$ cat src/rtl/control_pkg.sv
// Shared encodings for the multi-cycle MIPS control unit: FSM states, ALU ops,
// instruction fields and datapath mux selects.
package control_pkg;

  typedef enum logic [3:0] {
    S_RESET     = 4'd0,
    S_FETCH     = 4'd1,
    S_DECODE    = 4'd2,
    S_EXEC_R    = 4'd3,
    S_EXEC_I    = 4'd4,
    S_ALU_WB    = 4'd5,
    S_MEM_ADDR  = 4'd6,
    S_MEM_READ  = 4'd7,
    S_MEM_WRITE = 4'd8,
    S_MEM_WB    = 4'd9,
    S_BRANCH    = 4'd10,
    S_JUMP      = 4'd11,
    S_HALT      = 4'd12,
    S_ERROR     = 4'd13
  } state_e;

  typedef enum logic [1:0] {
    ALU_ADD = 2'd0,
    ALU_SUB = 2'd1,
    ALU_OR  = 2'd2,
    ALU_LUI = 2'd3
  } alu_op_e;

  localparam logic [5:0] OP_RTYPE = 6'h00;
  localparam logic [5:0] OP_J     = 6'h02;
  localparam logic [5:0] OP_JAL   = 6'h03;
  localparam logic [5:0] OP_BEQ   = 6'h04;
  localparam logic [5:0] OP_ORI   = 6'h0D;
  localparam logic [5:0] OP_LUI   = 6'h0F;
  localparam logic [5:0] OP_LW    = 6'h23;
  localparam logic [5:0] OP_SW    = 6'h2B;

  localparam logic [5:0] FN_JR      = 6'h08;
  localparam logic [5:0] FN_SYSCALL = 6'h0C;
  localparam logic [5:0] FN_ADDU    = 6'h21;
  localparam logic [5:0] FN_SUBU    = 6'h23;

  localparam logic [1:0] PC_SRC_ALU    = 2'b00;
  localparam logic [1:0] PC_SRC_ALUOUT = 2'b01;
  localparam logic [1:0] PC_SRC_JUMP   = 2'b10;
  localparam logic [1:0] PC_SRC_RS     = 2'b11;

  localparam logic [1:0] SRC_B_RT     = 2'b00;
  localparam logic [1:0] SRC_B_FOUR   = 2'b01;
  localparam logic [1:0] SRC_B_IMM    = 2'b10;
  localparam logic [1:0] SRC_B_BR_OFS = 2'b11;

  localparam logic [1:0] DST_RT = 2'b00;
  localparam logic [1:0] DST_RD = 2'b01;
  localparam logic [1:0] DST_RA = 2'b10;

  localparam logic [1:0] M2R_ALUOUT = 2'b00;
  localparam logic [1:0] M2R_MDR    = 2'b01;
  localparam logic [1:0] M2R_PC     = 2'b10;

  // States that sit on the memory handshake and are therefore bounded by the timer.
  function automatic logic is_wait_state(input state_e s);
    return (s == S_FETCH) || (s == S_MEM_READ) || (s == S_MEM_WRITE);
  endfunction

endpackage

$ cat src/rtl/wait_timer.sv
// Counts consecutive memory wait cycles; expired flags the wait cycle that
// would reach WAIT_TIMEOUT.
module wait_timer #(
  parameter int WAIT_TIMEOUT = 15
) (
  input  logic clk,
  input  logic rst,
  input  logic clear,
  input  logic inc,
  output logic expired
);

  localparam int CW = $clog2(WAIT_TIMEOUT + 1);

  logic [CW-1:0] count;

  // NOTE: sequential state uses non-blocking assignments so every flop samples pre-edge values.
  always_ff @(posedge clk or posedge rst) begin
    if (rst) begin
      count <= '0;
    end else if (clear) begin
      count <= '0;
    end else if (inc) begin
      count <= count + CW'(1);
    end
  end

  // A ready in the limit cycle means inc is low, so the normal advance wins.
  assign expired = inc && (count == CW'(WAIT_TIMEOUT - 1));

endmodule

$ cat src/rtl/multicycle_control_fsm.sv
// Moore control unit for a multi-cycle MIPS datapath: sequences fetch, decode,
// execute, memory and write-back over a shared ALU and a unified memory.
module multicycle_control_fsm
  import control_pkg::*;
#(
  parameter int ALU_W        = 5,
  parameter int WAIT_TIMEOUT = 15
) (
  input  logic             clk,
  input  logic             rst,
  input  logic [5:0]       opcode,
  input  logic [5:0]       funct,
  input  logic             alu_zero,
  input  logic             mem_ready,
  input  logic             resume,
  output logic             mem_req,
  output logic             mem_we,
  output logic             i_or_d,
  output logic             ir_write,
  output logic             pc_write,
  output logic             pc_write_cond,
  output logic [1:0]       pc_src,
  output logic             alu_src_a,
  output logic [1:0]       alu_src_b,
  output logic             ext_zero,
  output logic [ALU_W-1:0] alu_control,
  output logic             reg_write,
  output logic [1:0]       reg_dst,
  output logic [1:0]       mem_to_reg,
  output logic             halt,
  output logic             illegal_instr,
  output logic             bus_err,
  output logic             instr_retired
);

  state_e  state, next_state;
  alu_op_e alu_op;
  logic    timer_expired;

  // alu_zero gates pc_write_cond inside the datapath; the sequencer never branches on it.
  logic unused_alu_zero;
  assign unused_alu_zero = alu_zero;

  wait_timer #(.WAIT_TIMEOUT(WAIT_TIMEOUT)) u_wait_timer (
    .clk     (clk),
    .rst     (rst),
    .clear   (next_state != state),
    .inc     (is_wait_state(state) && !mem_ready),
    .expired (timer_expired)
  );

  always_ff @(posedge clk or posedge rst) begin
    if (rst) state <= S_RESET;
    else     state <= next_state;
  end

  assign alu_control = ALU_W'(alu_op);

  // NOTE: every signal gets a default before the case, so no path can infer a latch.
  always_comb begin
    next_state    = state;
    alu_op        = ALU_ADD;
    mem_req       = 1'b0;
    mem_we        = 1'b0;
    i_or_d        = 1'b0;
    ir_write      = 1'b0;
    pc_write      = 1'b0;
    pc_write_cond = 1'b0;
    pc_src        = PC_SRC_ALU;
    alu_src_a     = 1'b0;
    alu_src_b     = SRC_B_RT;
    ext_zero      = 1'b0;
    reg_write     = 1'b0;
    reg_dst       = DST_RT;
    mem_to_reg    = M2R_ALUOUT;
    halt          = 1'b0;
    illegal_instr = 1'b0;
    bus_err       = 1'b0;
    instr_retired = 1'b0;

    unique case (state)
      S_RESET: next_state = S_FETCH;

      S_FETCH: begin
        mem_req   = 1'b1;
        alu_src_b = SRC_B_FOUR;
        if (mem_ready) begin
          ir_write   = 1'b1;
          pc_write   = 1'b1;
          next_state = S_DECODE;
        end else if (timer_expired) begin
          next_state = S_ERROR;
        end
      end

      S_DECODE: begin
        alu_src_b = SRC_B_BR_OFS;
        unique case (opcode)
          OP_RTYPE: begin
            if (funct == FN_ADDU || funct == FN_SUBU) next_state = S_EXEC_R;
            else if (funct == FN_JR)                  next_state = S_JUMP;
            else if (funct == FN_SYSCALL)             next_state = S_HALT;
            else begin
              illegal_instr = 1'b1;
              instr_retired = 1'b1;
              next_state    = S_FETCH;
            end
          end
          OP_ORI, OP_LUI:     next_state = S_EXEC_I;
          OP_LW, OP_SW:       next_state = S_MEM_ADDR;
          OP_BEQ:             next_state = S_BRANCH;
          OP_J, OP_JAL:       next_state = S_JUMP;
          default: begin
            illegal_instr = 1'b1;
            instr_retired = 1'b1;
            next_state    = S_FETCH;
          end
        endcase
      end

      S_EXEC_R: begin
        alu_src_a  = 1'b1;
        alu_src_b  = SRC_B_RT;
        alu_op     = (funct == FN_SUBU) ? ALU_SUB : ALU_ADD;
        next_state = S_ALU_WB;
      end

      S_EXEC_I: begin
        alu_src_a  = 1'b1;
        alu_src_b  = SRC_B_IMM;
        if (opcode == OP_LUI) begin
          alu_op = ALU_LUI;
        end else begin
          alu_op   = ALU_OR;
          ext_zero = 1'b1;
        end
        next_state = S_ALU_WB;
      end

      S_ALU_WB: begin
        reg_write     = 1'b1;
        reg_dst       = (opcode == OP_RTYPE) ? DST_RD : DST_RT;
        instr_retired = 1'b1;
        next_state    = S_FETCH;
      end

      S_MEM_ADDR: begin
        alu_src_a  = 1'b1;
        alu_src_b  = SRC_B_IMM;
        next_state = (opcode == OP_SW) ? S_MEM_WRITE : S_MEM_READ;
      end

      S_MEM_READ: begin
        mem_req = 1'b1;
        i_or_d  = 1'b1;
        if (mem_ready)          next_state = S_MEM_WB;
        else if (timer_expired) next_state = S_ERROR;
      end

      S_MEM_WB: begin
        reg_write     = 1'b1;
        reg_dst       = DST_RT;
        mem_to_reg    = M2R_MDR;
        instr_retired = 1'b1;
        next_state    = S_FETCH;
      end

      S_MEM_WRITE: begin
        mem_req = 1'b1;
        mem_we  = 1'b1;
        i_or_d  = 1'b1;
        if (mem_ready) begin
          instr_retired = 1'b1;
          next_state    = S_FETCH;
        end else if (timer_expired) begin
          next_state = S_ERROR;
        end
      end

      S_BRANCH: begin
        alu_src_a     = 1'b1;
        alu_src_b     = SRC_B_RT;
        alu_op        = ALU_SUB;
        pc_write_cond = 1'b1;
        pc_src        = PC_SRC_ALUOUT;
        instr_retired = 1'b1;
        next_state    = S_FETCH;
      end

      S_JUMP: begin
        pc_write      = 1'b1;
        instr_retired = 1'b1;
        next_state    = S_FETCH;
        if (opcode == OP_RTYPE) begin
          pc_src = PC_SRC_RS;
        end else begin
          pc_src = PC_SRC_JUMP;
          // PC already holds the return address (+4) from FETCH.
          if (opcode == OP_JAL) begin
            reg_write  = 1'b1;
            reg_dst    = DST_RA;
            mem_to_reg = M2R_PC;
          end
        end
      end

      S_HALT: begin
        halt = 1'b1;
        if (resume) begin
          instr_retired = 1'b1;
          next_state    = S_FETCH;
        end
      end

      S_ERROR: bus_err = 1'b1;

      default: next_state = S_RESET;
    endcase
  end

endmodule

$ cat config.mk
export PLATFORM = ihp-sg13g2
export DESIGN_NAME = multicycle_control_fsm
export DESIGN_NICKNAME = d
export VERILOG_FILES = /design/src/rtl/control_pkg.sv /design/src/rtl/wait_timer.sv /design/src/rtl/multicycle_control_fsm.sv
export SDC_FILE = /design/constraint.sdc
export NUM_CORES = 1
export LEC_CHECK = 0
export BUFFER_PORTS_ARGS = -buffer_cell sg13g2_buf_2
export CAP_MARGIN = 10
export CORE_MARGIN = 20
export CORE_UTILIZATION = 53
export CTS_CLUSTER_DIAMETER = 200
export DETAILED_ROUTE_END_ITERATION = 8
export PLACE_DENSITY = 0.81
export SLEW_MARGIN = 30
export SYNTH_ARGS = -nofsm -noshare
export SYNTH_HDL_FRONTEND = slang
export SYNTH_HIERARCHICAL = 1
export SYNTH_SLANG_ARGS = --single-unit
$ cat constraint.sdc
create_clock -name clk -period 2.4 [get_ports clk]
set_input_delay 0.24 -clock clk [delete_from_list [all_inputs] [get_ports clk]]
set_output_delay 0.24 -clock clk [all_outputs]
set_load 0.05 [all_outputs]
[After elaboration in Yosys (flattened, before gate mapping)]
Cells that the tools add are included.
Cells by class
  $add $sub $neg: 1
  equal/unequal tests: 26
  multiplexer cells: 46
  reductions and logical operators: 21
Operators by type and width (number)
  $mux W4: 11
  $pmux W4 S9: 1
  $eq A4 B4 Y1 const B: 7
  $eq A6 B4 Y1 const B: 4
  $eq A6 B6 Y1 const B: 4
  $mux W1: 22
  $pmux W4 S5: 1
  $eq A4 B3 Y1 const B: 4
  $reduce_or A2 Y1: 7
  $eq A6 B2 Y1 const B: 2
  $pmux W2 S2: 3
  $pmux W2 S3: 2
  $eq A4 B2 Y1 const B: 2
  $reduce_or A4 Y1: 2
  $reduce_or A7 Y1: 1
  $eq A6 B3 Y1 const B: 1
  $logic_not A6 Y1: 1
  $pmux W1 S2: 3
  $reduce_or A5 Y1: 1
  $add A4 B1 Y4 const B: 1
  $eq A4 B1 Y1 const B: 1
  $logic_not A4 Y1: 1
  $mux W2: 2
  $ne A4 B4 Y1: 1
  other kinds (6): 9
Storage, ports and cells
  bits in registers: 8
  input port bits: 17
  output and inout bits: 26
  logic and storage cells: 96

[Longest topological paths before layout]
Gate-level depths: netlist (run 1).
  depth in word-level cells: 10
  depth in mapped cells: 16
  depth with buffers taken out: 15

[Hierarchy]
The synthesis (run 1) kept the hierarchy.
Modules (own cells, without submodules)
  multicycle_control_fsm: times used 1, cells each 163, area an instance 1756.2 µm², sequential area each 196.0 µm²
  wait_timer: times used 1, cells each 19, area an instance 339.3 µm², sequential area each 196.0 µm²

[Least setup slack after synthesis (run 1)]
OpenSTA, ideal clock, no wires.
  path type: register to register
  from: register state[3]
  to: register u_wait_timer.count[0]
  setup time: 125 ps
  data arrival time: 1861 ps
  required time: 2275 ps
  setup slack: 414 ps
  stages on the path, launching flop included: 17
  buffers on the path: 2
  clock period less this slack: 1986 ps
  cells stage by stage: dfrbpq_1 -> buf_4 -> buf_4 -> nand2_1 -> a21oi_1 -> a21o_1 -> and2_1 -> nand2_1 -> nor3_1 -> or2_1 -> a22oi_1 -> or2_2 -> nand4_1 -> nand2_1 -> o21ai_1 -> nand4_1 -> nor2_1
On the way
  longest elaborated chain between the ends: 10
  elaborated cells between the ends (all ways): 29
  those cells by class: 14 x eq/ne; 7 x mux; 8 x reduce/logical
RTL lines
  start, declared: line multicycle_control_fsm.sv:36  | state_e state, next_state;
  start signal, assigned: line multicycle_control_fsm.sv:54  | else state <= next_state;
  $eq A4 B1 Y1 or $eq A4 B3 Y1 (tied branches): line control_pkg.sv:63  | return (s == S_FETCH) || (s == S_MEM_READ) || (s == S_MEM_WRITE);
  $logic_or A1 B1 Y1: line control_pkg.sv:63
  $logic_or A1 B1 Y1 (*): line control_pkg.sv:63
  $logic_and A1 B1 Y1 (*): line multicycle_control_fsm.sv:48  | .inc (is_wait_state(state) && !mem_ready),
  $logic_and A1 B1 Y1 (*): line wait_timer.sv:29  | assign expired = inc && (count == CW'(WAIT_TIMEOUT - 1));
  via timer_expired: line multicycle_control_fsm.sv:38  | logic timer_expired;
  $mux W4 (*): line multicycle_control_fsm.sv:91, multicycle_control_fsm.sv:157, multicycle_control_fsm.sv:175
  $mux W4, on equally long branches: line multicycle_control_fsm.sv:87, multicycle_control_fsm.sv:156, multicycle_control_fsm.sv:172
  $pmux W4 S9 (*): line multicycle_control_fsm.sv:81  | unique case (state)
  $ne A4 B4 Y1 (*): line multicycle_control_fsm.sv:47  | .clear (next_state != state),
  $mux W4 or $reduce_bool A2 Y1 (tied branches)
  end signal, assigned: line wait_timer.sv:24  | count <= count + CW'(1);
  end, declared: line wait_timer.sv:15  | logic [CW-1:0] count;
The timed path passes the listed nets; every way through them passes the cells marked *.
A chain may end at the register's enable or synchronous reset.

[Final worst setup path (run 1)]
  from: register state[0]
  to: register u_wait_timer.count[0]
On the way
  longest elaborated chain between the ends: 10
  elaborated cells between the ends (all ways): 29
  those cells by class: 14 x eq/ne; 7 x mux; 8 x reduce/logical
RTL lines (line)
  $eq A4 B1 Y1 or $eq A4 B3 Y1 (tied branches): control_pkg.sv:63
  $logic_or A1 B1 Y1: control_pkg.sv:63
  $logic_or A1 B1 Y1 (*): control_pkg.sv:63
  $logic_and A1 B1 Y1 (*): multicycle_control_fsm.sv:48
  $logic_and A1 B1 Y1 (*): wait_timer.sv:29
  via timer_expired: multicycle_control_fsm.sv:38
  $mux W4 (*): multicycle_control_fsm.sv:91, multicycle_control_fsm.sv:157, multicycle_control_fsm.sv:175
  $mux W4, on equally long branches: multicycle_control_fsm.sv:87, multicycle_control_fsm.sv:156, multicycle_control_fsm.sv:172
  $pmux W4 S9 (*): multicycle_control_fsm.sv:81
  via next_state[0]: multicycle_control_fsm.sv:36
  $ne A4 B4 Y1 (*): multicycle_control_fsm.sv:47
  $mux W4 or $reduce_bool A2 Y1 (tied branches)
Marks and branches as above.

==> results of run 1 <==
==> worst max-delay path by stage <==
stage / from / cells past startpoint / endpoint
after floorplan: state[3] / 16 / u_wait_timer/count[0]
after global placement: state[0] / 15 / u_wait_timer/count[1]
after detailed placement: state[0] / 15 / u_wait_timer/count[0]
after CTS: state[0] / 15 / u_wait_timer/count[0]
after global routing: state[0] / 15 / u_wait_timer/count[2]
final: state[0] / 15 / u_wait_timer/count[0]
==> cells by family (layout without fill, tap and decap cells) <==
logic type / after synthesis / count (layout) / share of synthesized area (%)
DFF: 8 / 8 / 18.7
AOI/OAI and AO/OA: 25 / 25 / 12.6
xor gates and xnor gates: 8 / 8 / 5.54
other: 1 / 3 / 0.346
and+or+nand+nor: 114 / 114 / 49.5
muxes: 1 / 1 / 0.866
buffers and inverters: 25 / 64 / 12.4
==> through the flow <==
step / util [%] / total power, uW / worst slack [ns] / std cells
after floorplan: - / 743 / 0.414 / 184
after global placement: 66.2 / 844 / 0.417 / 220
after detailed placement: 66.2 / 861 / 0.328 / 220
after CTS: 66.9 / 915 / 0.306 / 223
after global routing: 66.9 / 980 / 0.0951 / 223
final: 66.9 / 916 / 0.284 / 223
==> flip-flops by register name (all words and copies together) (netlist names) <==
name,flops
state,4
u_wait_timer/count,4
==> worst reg2reg max path, stage by stage, from the launching register on <==
cell             delay [ns]
sg13g2_dfrbpq_1        0.23
sg13g2_inv_1           0.14
sg13g2_nand2_1         0.07
sg13g2_a21oi_1         0.09
sg13g2_a21o_1          0.15
sg13g2_and2_1          0.12
sg13g2_nand2_1         0.06
sg13g2_nor3_1          0.05
sg13g2_or2_1           0.14
sg13g2_a22oi_1         0.09
sg13g2_or2_2           0.10
sg13g2_nand4_1         0.15
sg13g2_a21o_1          0.16
sg13g2_o21ai_1         0.10
sg13g2_nand4_1         0.25
sg13g2_nor2_1          0.10
==> area by class of cell <==
cell class	instances	area [um2]	area share, %
Multi-Input combinational cell	148	1440	60.7
Inverter	12	65.3	2.76
Tie cell	3	21.8	0.920
Timing Repair Buffer	49	425	17.9
Sequential cell	8	392	16.6
Clock buffer	3	27.2	1.15
==> report_power, final <==
| group | total, uW | internal [uW] | switching, uW |
|---|---|---|---|
| clock network | 53.0 | 24.7 | 28.3 |
| registers | 253 | 226 | 26.6 |
| logic | 610 | 201 | 410 |
| total | 916 | 452 | 465 |
==> routing by layer <==
layer	global-route usage [%]	wire length, um	vias up	part of all wire, %
Metal1	-	-	702	-
Metal2	17.3	2490	639	49
Metal3	10.7	2320	62	46
Metal4	0.500	294	0	5.8
Metal5	0	0	-	0
==> cells in the final DEF (no fill, tap or decap), types with 2 or more instances in the layout <==
master           instances
sg13g2_a22oi_1           5
sg13g2_o21ai_1           8
sg13g2_xnor2_1           3
sg13g2_a21oi_1           5
sg13g2_nand3_1           5
sg13g2_a221oi_1          2
sg13g2_tielo             3
sg13g2_buf_2            41
sg13g2_dfrbpq_1          8
sg13g2_or4_1             2
sg13g2_nor3_1           10
sg13g2_nand2_1          21
sg13g2_nor2_1           20
sg13g2_a21o_1            5
sg13g2_or2_2             5
sg13g2_nand2b_1          8
sg13g2_nor2b_1           6
sg13g2_and2_1            8
sg13g2_or2_1             6
sg13g2_nand3b_1          5
sg13g2_inv_1            12
sg13g2_nor4_1            8
sg13g2_buf_1            11
sg13g2_xor2_1            5
sg13g2_nand4_1           7
==> flow_metrics.env, run 1 <==
export IMPL_status="finished, final reports clean"
export IMPL_detailroute_via_count=1403
export IMPL_worst_slew_pin_transition_ns=0.236
export IMPL_grt_first_pass_wirelength_mm=8.36
export IMPL_layout_min_cycle_time_ns=2.12
export IMPL_grt_use_total_pct=6.89
export IMPL_max_fanout_violation_count=0
export IMPL_critical_path_max_fanout=6
export IMPL_worst_path_dominant_cell_family="simple AND/OR/NAND/NOR gates"
export IMPL_place_area_um2=2340
export IMPL_root_buffer="sg13g2_buf_2"
export IMPL_post_synth_inst_count=182
export IMPL_leakage_uw=0.0819
export IMPL_wl_per_cell_um=22.9
export IMPL_timing_hold_ws_ns=0.348
export IMPL_clockBufferDepth=2
export IMPL_finalSetupViolations=0
export IMPL_kind_of_end_point_of_the_critical_path="flop"
export IMPL_library_cell_with_the_highest_instance_count_after_synthesis="sg13g2_nand2_1"
export IMPL_hold_path_end="u_wait_timer/count[3]"
export IMPL_r2r_setup_slack_ns=0.28
export IMPL_worst_endpoint_arrival_ns=2.15
export IMPL_tns_ns=0
export IMPL_synth_distinct_cells=31
export IMPL_start_kind="flop"
export IMPL_crit_slowest_cell="sg13g2_nand4_1"
export IMPL_route_antenna_remaining_nets=0
export IMPL_final_period_utilization_pct=88.2
export IMPL_final_cell_area_um2=2370
export IMPL_area_delta_synth_final_pct=13.0
export IMPL_cts_tree="built"
export IMPL_finalWirelength_mm=5.10
export IMPL_synth_ff_type="sg13g2_dfrbpq_1"
export IMPL_ys_ff_latch=8
export IMPL_grt_overflow_total=0
export IMPL_power_density_nw_per_um2=387
export IMPL_post_synth_top_area_fraction_pct=18.7
export IMPL_nWellTaps=0
export IMPL_slew_headroom_pct=90.6
export IMPL_hold_buffers=0
export IMPL_cp_num_buf_inv=1
export IMPL_synthesis_area_per_instance_um2=11.5
export IMPL_via_per_inst=6.29
export IMPL_post_dp_hpwl_mm=4.34
export IMPL_fmaxAchievable_mhz=473
export IMPL_timing_max_transition_violations_final=0
export IMPL_peakVddDrop_v=0.00222
export IMPL_yosysTopAreaCell="sg13g2_dfrbpq_1"
export IMPL_floorplan_core_area_um2=3540
export IMPL_die_height_um=103
export IMPL_report_final_hold_viol_count=0
export IMPL_num_io_pins=43
export IMPL_critical_path_class="reg2reg"
export IMPL_initial_core_util_pct=59.2
export IMPL_cts_resized=0
export IMPL_cp_required_ns=2.43
export IMPL_cts_post_setup_buffers_inserted=0
export IMPL_worst_hold_startpoint="u_wait_timer/count[3]"
export IMPL_cts_sinks=8
export IMPL_worst_r2r_startpoint="state[0]"
export IMPL_n_fill_cell=204
export IMPL_slowest_delay_ns=0.25
export IMPL_final_layout_size_suffix_gt1_share_pct=21.5
export IMPL_setup_repair_after_global_routing_missed_its_margin="no"
export IMPL_synthTopCellsByArea="sg13g2_dfrbpq_1 (19%), sg13g2_nand2_1 (7.3%), sg13g2_nor2_1 (6.9%), sg13g2_buf_8 (5.6%), sg13g2_nor3_1 (4.3%)"
export IMPL_numCtsBuffers=3
export IMPL_portBuffers=38
export IMPL_number_of_warnings_issued_by_yosys=4
export IMPL_path_clk_slew_ns=0.05
export IMPL_n_antenna_cell=0
export IMPL_worst_hold_path_num_cells=2
export IMPL_worstHoldPathType="reg2reg"
export IMPL_reg2reg_depth=15
export IMPL_number_of_global_route_vias_before_repair=1380
export IMPL_initial_antenna_violation_count=0
export IMPL_drcViolationCount=0
export IMPL_path_cells="inv_1, nand2_1, a21oi_1, a21o_1, and2_1, nand2_1, nor3_1, or2_1, a22oi_1, or2_2, nand4_1, a21o_1, o21ai_1, nand4_1, nor2_1"
export IMPL_worstSkewPairLatency_ns=0.16
export IMPL_finalClockSkew_ns=0.00709
export IMPL_critical_path_reg2reg_endpoint="u_wait_timer/count[0]"
export IMPL_grt_start_max_net_pins=9
export IMPL_gp_congestion=0.547
export IMPL_die_area_um2=10600
export IMPL_drt_iter0_drc=168
export IMPL_firstDrtPassIters=4
export IMPL_nNetsFinal=242
export IMPL_synth_seq_area_share_pct=18.7
export IMPL_fp_dieW_um=103
export IMPL_post_synth_most_frequent_cells="sg13g2_nand2_1 (21), sg13g2_nor2_1 (20), sg13g2_inv_1 (12), sg13g2_nor3_1 (10)"
export IMPL_floorplan_rows=15
export IMPL_maxCapViolations=0
export IMPL_cell_area_after_technology_mapping_um2=2100
export IMPL_cts_max_level=1
Power figures use the tool's default switching activity.
==> run 2: changes to the inputs <==
--- a/config.mk
+++ b/config.mk
@@ -5,10 +5,11 @@
 export SDC_FILE = /design/constraint.sdc
 export NUM_CORES = 1
 export LEC_CHECK = 0
-export BUFFER_PORTS_ARGS = -buffer_cell sg13g2_buf_2
+export BUFFER_PORTS_ARGS = -buffer_cell sg13g2_buf_4
 export CAP_MARGIN = 10
 export CORE_MARGIN = 20
 export CORE_UTILIZATION = 53
+export CTS_BUF_LIST = sg13g2_buf_8 sg13g2_buf_16
 export CTS_CLUSTER_DIAMETER = 200
 export DETAILED_ROUTE_END_ITERATION = 8
 export PLACE_DENSITY = 0.81
==> run 2 against run 1 <==
Effect of this change:
- die area did not move
- non-clock buffer count down 1
- combinational power is 6.6% higher
- wire length up 1.8%
- sequential cell count is the same
==> flow_metrics.env, run 2 (synthesized netlist as in run 1, its figures left out) <==
export IMPL_cp_required_ns=2.40
export IMPL_floorplan_rows=15
export IMPL_die_height_um=103
export IMPL_fp_dieW_um=103
export IMPL_critical_path_class="reg2reg"
export IMPL_critical_path_max_fanout=8
export IMPL_status="finished, final reports clean"
export IMPL_worstSkewPairLatency_ns=0.12
export IMPL_power_density_nw_per_um2=396
export IMPL_max_fanout_violation_count=0
export IMPL_area_delta_synth_final_pct=24.6
export IMPL_final_cell_mix="sg13g2_buf_4 (38), sg13g2_nand2_1 (21), sg13g2_nor2_1 (20)"
export IMPL_path_clk_slew_ns=0.02
export IMPL_worst_hold_path_num_cells=2
export IMPL_worst_slew_pin_transition_ns=0.231
export IMPL_leakage_uw=0.0758
export IMPL_hold_buffers=0
export IMPL_kind_of_end_point_of_the_critical_path="flop"
export IMPL_crit_slowest_cell="sg13g2_dfrbpq_1"
export IMPL_start_kind="flop"
export IMPL_cts_post_setup_buffers_inserted=0
export IMPL_place_area_um2=2540
export IMPL_grt_overflow_total=0
export IMPL_firstDrtPassIters=4
export IMPL_post_dp_hpwl_mm=4.40
export IMPL_finalWirelength_mm=5.20
export IMPL_clockBufferDepth=2
export IMPL_r2r_setup_slack_ns=0.24
export IMPL_finalSetupViolations=0
export IMPL_root_buffer="sg13g2_buf_8"
export IMPL_floorplan_core_area_um2=3540
export IMPL_route_antenna_remaining_nets=0
export IMPL_cts_max_level=1
export IMPL_die_area_um2=10600
export IMPL_initial_antenna_violation_count=0
export IMPL_num_io_pins=43
export IMPL_numCtsBuffers=3
export IMPL_nWellTaps=0
export IMPL_grt_first_pass_wirelength_mm=8.50
export IMPL_final_cell_area_um2=2610
export IMPL_n_fill_cell=181
export IMPL_initial_core_util_pct=59.2
export IMPL_path_depth=15
export IMPL_layout_cells_most_common="sg13g2_buf_4"
export IMPL_final_layout_size_suffix_gt1_share_pct=21.6
export IMPL_slowest_delay_ns=0.25
export IMPL_final_period_utilization_pct=89.9
export IMPL_setup_repair_after_global_routing_missed_its_margin="no"
export IMPL_worst_endpoint_arrival_ns=2.15
export IMPL_nNetsFinal=241
export IMPL_reg2reg_depth=15
export IMPL_worstHoldPathType="reg2reg"
export IMPL_drt_metal2_wl_mm=2.41
export IMPL_drcViolationCount=0
export IMPL_maxCapViolations=0
export IMPL_gp_congestion=0.534
export IMPL_path_cells="inv_1, nand2_1, a21oi_1, a21o_1, and2_1, nand2_1, nor3_1, or2_1, a22oi_1, or2_2, nand4_1, a21o_1, o21ai_1, nand4_1, nor2_1"
export IMPL_reg_largest_list="state: 4 flops, u_wait_timer/count: 4 flops"
export IMPL_finalClockSkew_ns=0.00124
export IMPL_detailroute_via_count=1408
export IMPL_wl_metal4_um=467
export IMPL_n_antenna_cell=0
export IMPL_timing_max_transition_violations_final=0
export IMPL_layout_min_cycle_time_ns=2.16
export IMPL_peakVddDrop_v=0.00275
export IMPL_portBuffers=38
export IMPL_drt_iter0_drc=143
export IMPL_fmaxAchievable_mhz=463
export IMPL_number_of_global_route_vias_before_repair=1391
export IMPL_slew_headroom_pct=90.8
export IMPL_via_per_inst=6.34
export IMPL_grt_start_max_net_pins=9
export IMPL_cp_num_buf_inv=1
export IMPL_worst_path_dominant_cell_family="simple AND/OR/NAND/NOR gates"
export IMPL_wl_per_cell_um=23.4
export IMPL_routed_wl_metal3_mm=2.30
export IMPL_cts_tree="built"
export IMPL_cts_resized=0
export IMPL_tns_ns=0
export IMPL_top_layer_used="Metal5"
export IMPL_cts_sinks=8
export IMPL_grt_use_total_pct=7.13
export IMPL_report_final_hold_viol_count=0
-- run 2: path summary, 6_finish.rpt --
| kind | start | end |
|---|---|---|
| max | state[0] | u_wait_timer/count[3] |
| min | u_wait_timer/count[3] | u_wait_timer/count[3] |
| min reg2reg | u_wait_timer/count[3] | u_wait_timer/count[3] |
| min in group asynchronous | rst | state[3] |
| max in group asynchronous | rst | u_wait_timer/count[0] |
| max reg2reg | state[0] | u_wait_timer/count[3] |
-- run 2: worst reg2reg max path: cells and delay by family, from the launching register on --
family / cells / stage delay, ns
buffers and inverters: 1 / 0.15
DFF: 1 / 0.25
and+or+nand+nor: 9 / 1.04
AOI/OAI and AO/OA: 5 / 0.59
-- run 2: layout make-up --
class,count,area (um2),area share [%]
clock buffers,3,70.8,2.71
inverters,12,65.3,2.50
multi-input cells,148,1440,55.0
flip-flops and latches,8,392,15.0
tie cells,3,21.8,0.834
repair buffers,48,624,23.9
-- run 2: report_power, final --
| group | internal (uW) | switching [uW] |
|---|---|---|
| clock network | 91.7 | 35.9 |
| logic | 242 | 408 |
| registers | 228 | 29.1 |
| total | 561 | 473 |
-- run 2: routing by layer --
metal / track usage (%) / vias up
Metal1: - / 700
Metal2: 18.1 / 607
Metal3: 11.0 / 97
Metal4: 0.409 / 4
Metal5: 0 / -
-- run 2: through the flow --
step | setup WS (ns) | power [uW] | utilization [%] | hold slack [ns] | cells
floorplan | 0.414 | 743 | - | 0.309 | 184
global placement | 0.360 | 890 | 71.8 | 0.323 | 219
detailed placement | 0.291 | 901 | 71.8 | 0.341 | 219
CTS | 0.271 | 1030 | 73.8 | 0.347 | 222
global route | 0.0277 | 1100 | 73.8 | 0.362 | 222
finish | 0.242 | 1030 | 73.8 | 0.347 | 222
==> run 3: changes to the inputs <==
--- a/config.mk
+++ b/config.mk
@@ -8,11 +8,11 @@
 export BUFFER_PORTS_ARGS = -buffer_cell sg13g2_buf_4
 export CAP_MARGIN = 10
 export CORE_MARGIN = 20
-export CORE_UTILIZATION = 53
+export CORE_UTILIZATION = 48
 export CTS_BUF_LIST = sg13g2_buf_8 sg13g2_buf_16
 export CTS_CLUSTER_DIAMETER = 200
 export DETAILED_ROUTE_END_ITERATION = 8
-export PLACE_DENSITY = 0.81
+export PLACE_DENSITY = 0.77
 export SLEW_MARGIN = 30
 export SYNTH_ARGS = -nofsm -noshare
 export SYNTH_HDL_FRONTEND = slang
==> constraint.sdc (replaced) <==
create_clock -name clk -period 1.95 [get_ports clk]
set_input_delay 0.195 -clock clk [delete_from_list [all_inputs] [get_ports clk]]
set_output_delay 0.195 -clock clk [all_outputs]
set_load 0.05 [all_outputs]
==> run 3 against run 2 <==
Effect of this change:
- die area grew 6.3%
- sequential share of layout area decreased by 0.58 points
- final area grew 5.0%
- core utilization is 4.9 points lower
- sequential power up 21%
- power rose by 31%
- clock skew hardly changed
- critical endpoint is now u_wait_timer/count[0]
- worst hold slack improved by 0.0070 ns
- via count grew 3.0%
- highest routed layer is now Metal4
- setup slack worse by 0.13 ns
==> flow_metrics.env, run 3 (synthesized netlist as in run 1, its figures left out) <==
export IMPL_r2r_setup_slack_ns=0.11
export IMPL_drcViolationCount=0
export IMPL_clockBufferDepth=2
export IMPL_fp_dieW_um=106
export IMPL_grt_overflow_total=0
export IMPL_layout_cells_most_common="sg13g2_buf_4"
export IMPL_grt_use_total_pct=6.91
export IMPL_peakVddDrop_v=0.00918
export IMPL_portBuffers=38
export IMPL_cts_max_level=1
export IMPL_cts_sinks=8
export IMPL_hold_buffers=0
export IMPL_report_final_hold_viol_count=0
export IMPL_finalWirelength_mm=5.41
export IMPL_grt_start_max_net_pins=9
export IMPL_area_delta_synth_final_pct=30.8
export IMPL_nWellTaps=0
export IMPL_die_area_um2=11300
export IMPL_tns_ns=0
export IMPL_timing_max_transition_violations_final=0
export IMPL_critical_path_class="reg2reg"
export IMPL_via_per_inst=6.20
export IMPL_fmaxAchievable_mhz=543
export IMPL_final_cell_area_um2=2740
export IMPL_final_layout_size_suffix_gt1_share_pct=25.6
export IMPL_post_dp_hpwl_mm=4.58
export IMPL_critical_path_max_fanout=4
export IMPL_n_fill_cell=219
export IMPL_n_antenna_cell=0
export IMPL_num_io_pins=43
export IMPL_floorplan_core_area_um2=3980
export IMPL_critical_path_most_common_cell="sg13g2_nand4_1"
export IMPL_grt_first_pass_wirelength_mm=8.78
export IMPL_drt_iter0_drc=133
export IMPL_floorplan_rows=16
export IMPL_root_buffer="sg13g2_buf_8"
export IMPL_finalClockSkew_ns=0.000788
export IMPL_initial_core_util_pct=52.7
export IMPL_crit_slowest_cell="sg13g2_dfrbpq_1"
export IMPL_detailroute_via_count=1450
export IMPL_gp_congestion=0.525
export IMPL_leakage_uw=0.0948
export IMPL_path_clk_slew_ns=0.02
export IMPL_worstHoldPathType="in2async"
export IMPL_wl_per_cell_um=23.1
export IMPL_die_height_um=106
export IMPL_slowest_delay_ns=0.17
export IMPL_max_fanout_violation_count=0
export IMPL_power_density_nw_per_um2=495
export IMPL_finalSetupViolations=0
export IMPL_numCtsBuffers=3
export IMPL_final_cell_mix="sg13g2_buf_4 (39), sg13g2_nand2_1 (20), sg13g2_buf_1 (20)"
export IMPL_start_kind="flop"
export IMPL_worst_endpoint_arrival_ns=1.84
export IMPL_cts_tree="built"
export IMPL_slew_headroom_pct=92.0
export IMPL_worst_slew_pin_transition_ns=0.201
export IMPL_final_period_utilization_pct=94.4
export IMPL_maxCapViolations=0
export IMPL_reg_largest_list="state: 4 flops, u_wait_timer/count: 4 flops"
export IMPL_worstSkewPairLatency_ns=0.12
export IMPL_path_cells="buf_2, nand2_1, a21oi_1, a21o_2, and2_1, nand2_2, nor3_2, or2_1, a22oi_1, or2_2, nand4_1, a21o_1, o21ai_1, nand4_1, buf_4, nor2_1"
export IMPL_number_of_global_route_vias_before_repair=1400
export IMPL_kind_of_end_point_of_the_critical_path="flop"
export IMPL_status="finished, final reports clean"
export IMPL_route_antenna_remaining_nets=0
export IMPL_firstDrtPassIters=4
export IMPL_initial_antenna_violation_count=0
export IMPL_place_area_um2=2590
export IMPL_nNetsFinal=253
export IMPL_layout_min_cycle_time_ns=1.84
export IMPL_cp_required_ns=1.95
-- run 3: power by group --
part           internal (uW)  switching (uW)  total (uW)
Clock                    113            44.1         157
Combinational            350             540         891
Sequential               283            27.7         311
Total                    746             612        1360
-- run 3: layout make-up --
| class | count | area (um2) | share of cell area, % |
|---|---|---|---|
| multi-input combinational | 148 | 1470 | 53.5 |
| timing repair buffer | 60 | 720 | 26.3 |
| sequential | 8 | 396 | 14.4 |
| clock buffer | 3 | 70.8 | 2.58 |
| inverter | 12 | 67.1 | 2.45 |
| tie | 3 | 21.8 | 0.794 |
-- run 3: repair_timing --
item                                    in CTS  in global routing
setup buffers                                1                  4
pin swaps                                    1                  6
endpoints found under the setup margin       4                  4
gates resized for setup                      0                 10
-- run 3: critical path, delay by kind of cell, from the launching register on --
family | cells | cell delay [ns]
simple gates | 9 | 0.75
compound gates | 5 | 0.60
flops | 1 | 0.17
buf+inv | 2 | 0.21
-- run 3: path summary, 6_finish.rpt --
check,cells past startpoint,start,to
setup reg to reg,16,state[3],u_wait_timer/count[0]
max in group asynchronous,2,rst,state[1]
setup / recovery,16,state[3],u_wait_timer/count[0]
hold reg to reg,2,u_wait_timer/count[3],u_wait_timer/count[3]
min in group clk,2,u_wait_timer/count[3],u_wait_timer/count[3]
hold / removal,2,rst,u_wait_timer/count[0]
-- run 3: per-stage QoR --
| step | hold WS (ns) | power, uW | util [%] | setup WS [ns] | instances |
|---|---|---|---|---|---|
| after detailed placement | 0.338 | 1140 | 65.2 | 0.0131 | 226 |
| after floorplan | 0.309 | 918 | - | 0.00934 | 184 |
| after CTS | 0.345 | 1330 | 67.3 | 0.0439 | 230 |
| after global routing | 0.365 | 1440 | 68.9 | -0.0233 | 234 |
| final | 0.354 | 1360 | 68.9 | 0.109 | 234 |
| after global placement | 0.324 | 1130 | 65.2 | 0.0654 | 226 |
-- run 3: metal layers --
metal	track usage [%]	share of wire [%]	up-vias	wire, um
Metal1	-	-	727	-
Metal2	19.1	51	664	2760
Metal3	9.78	44	59	2380
Metal4	0	5.0	0	272
Metal5	0	0	-	0
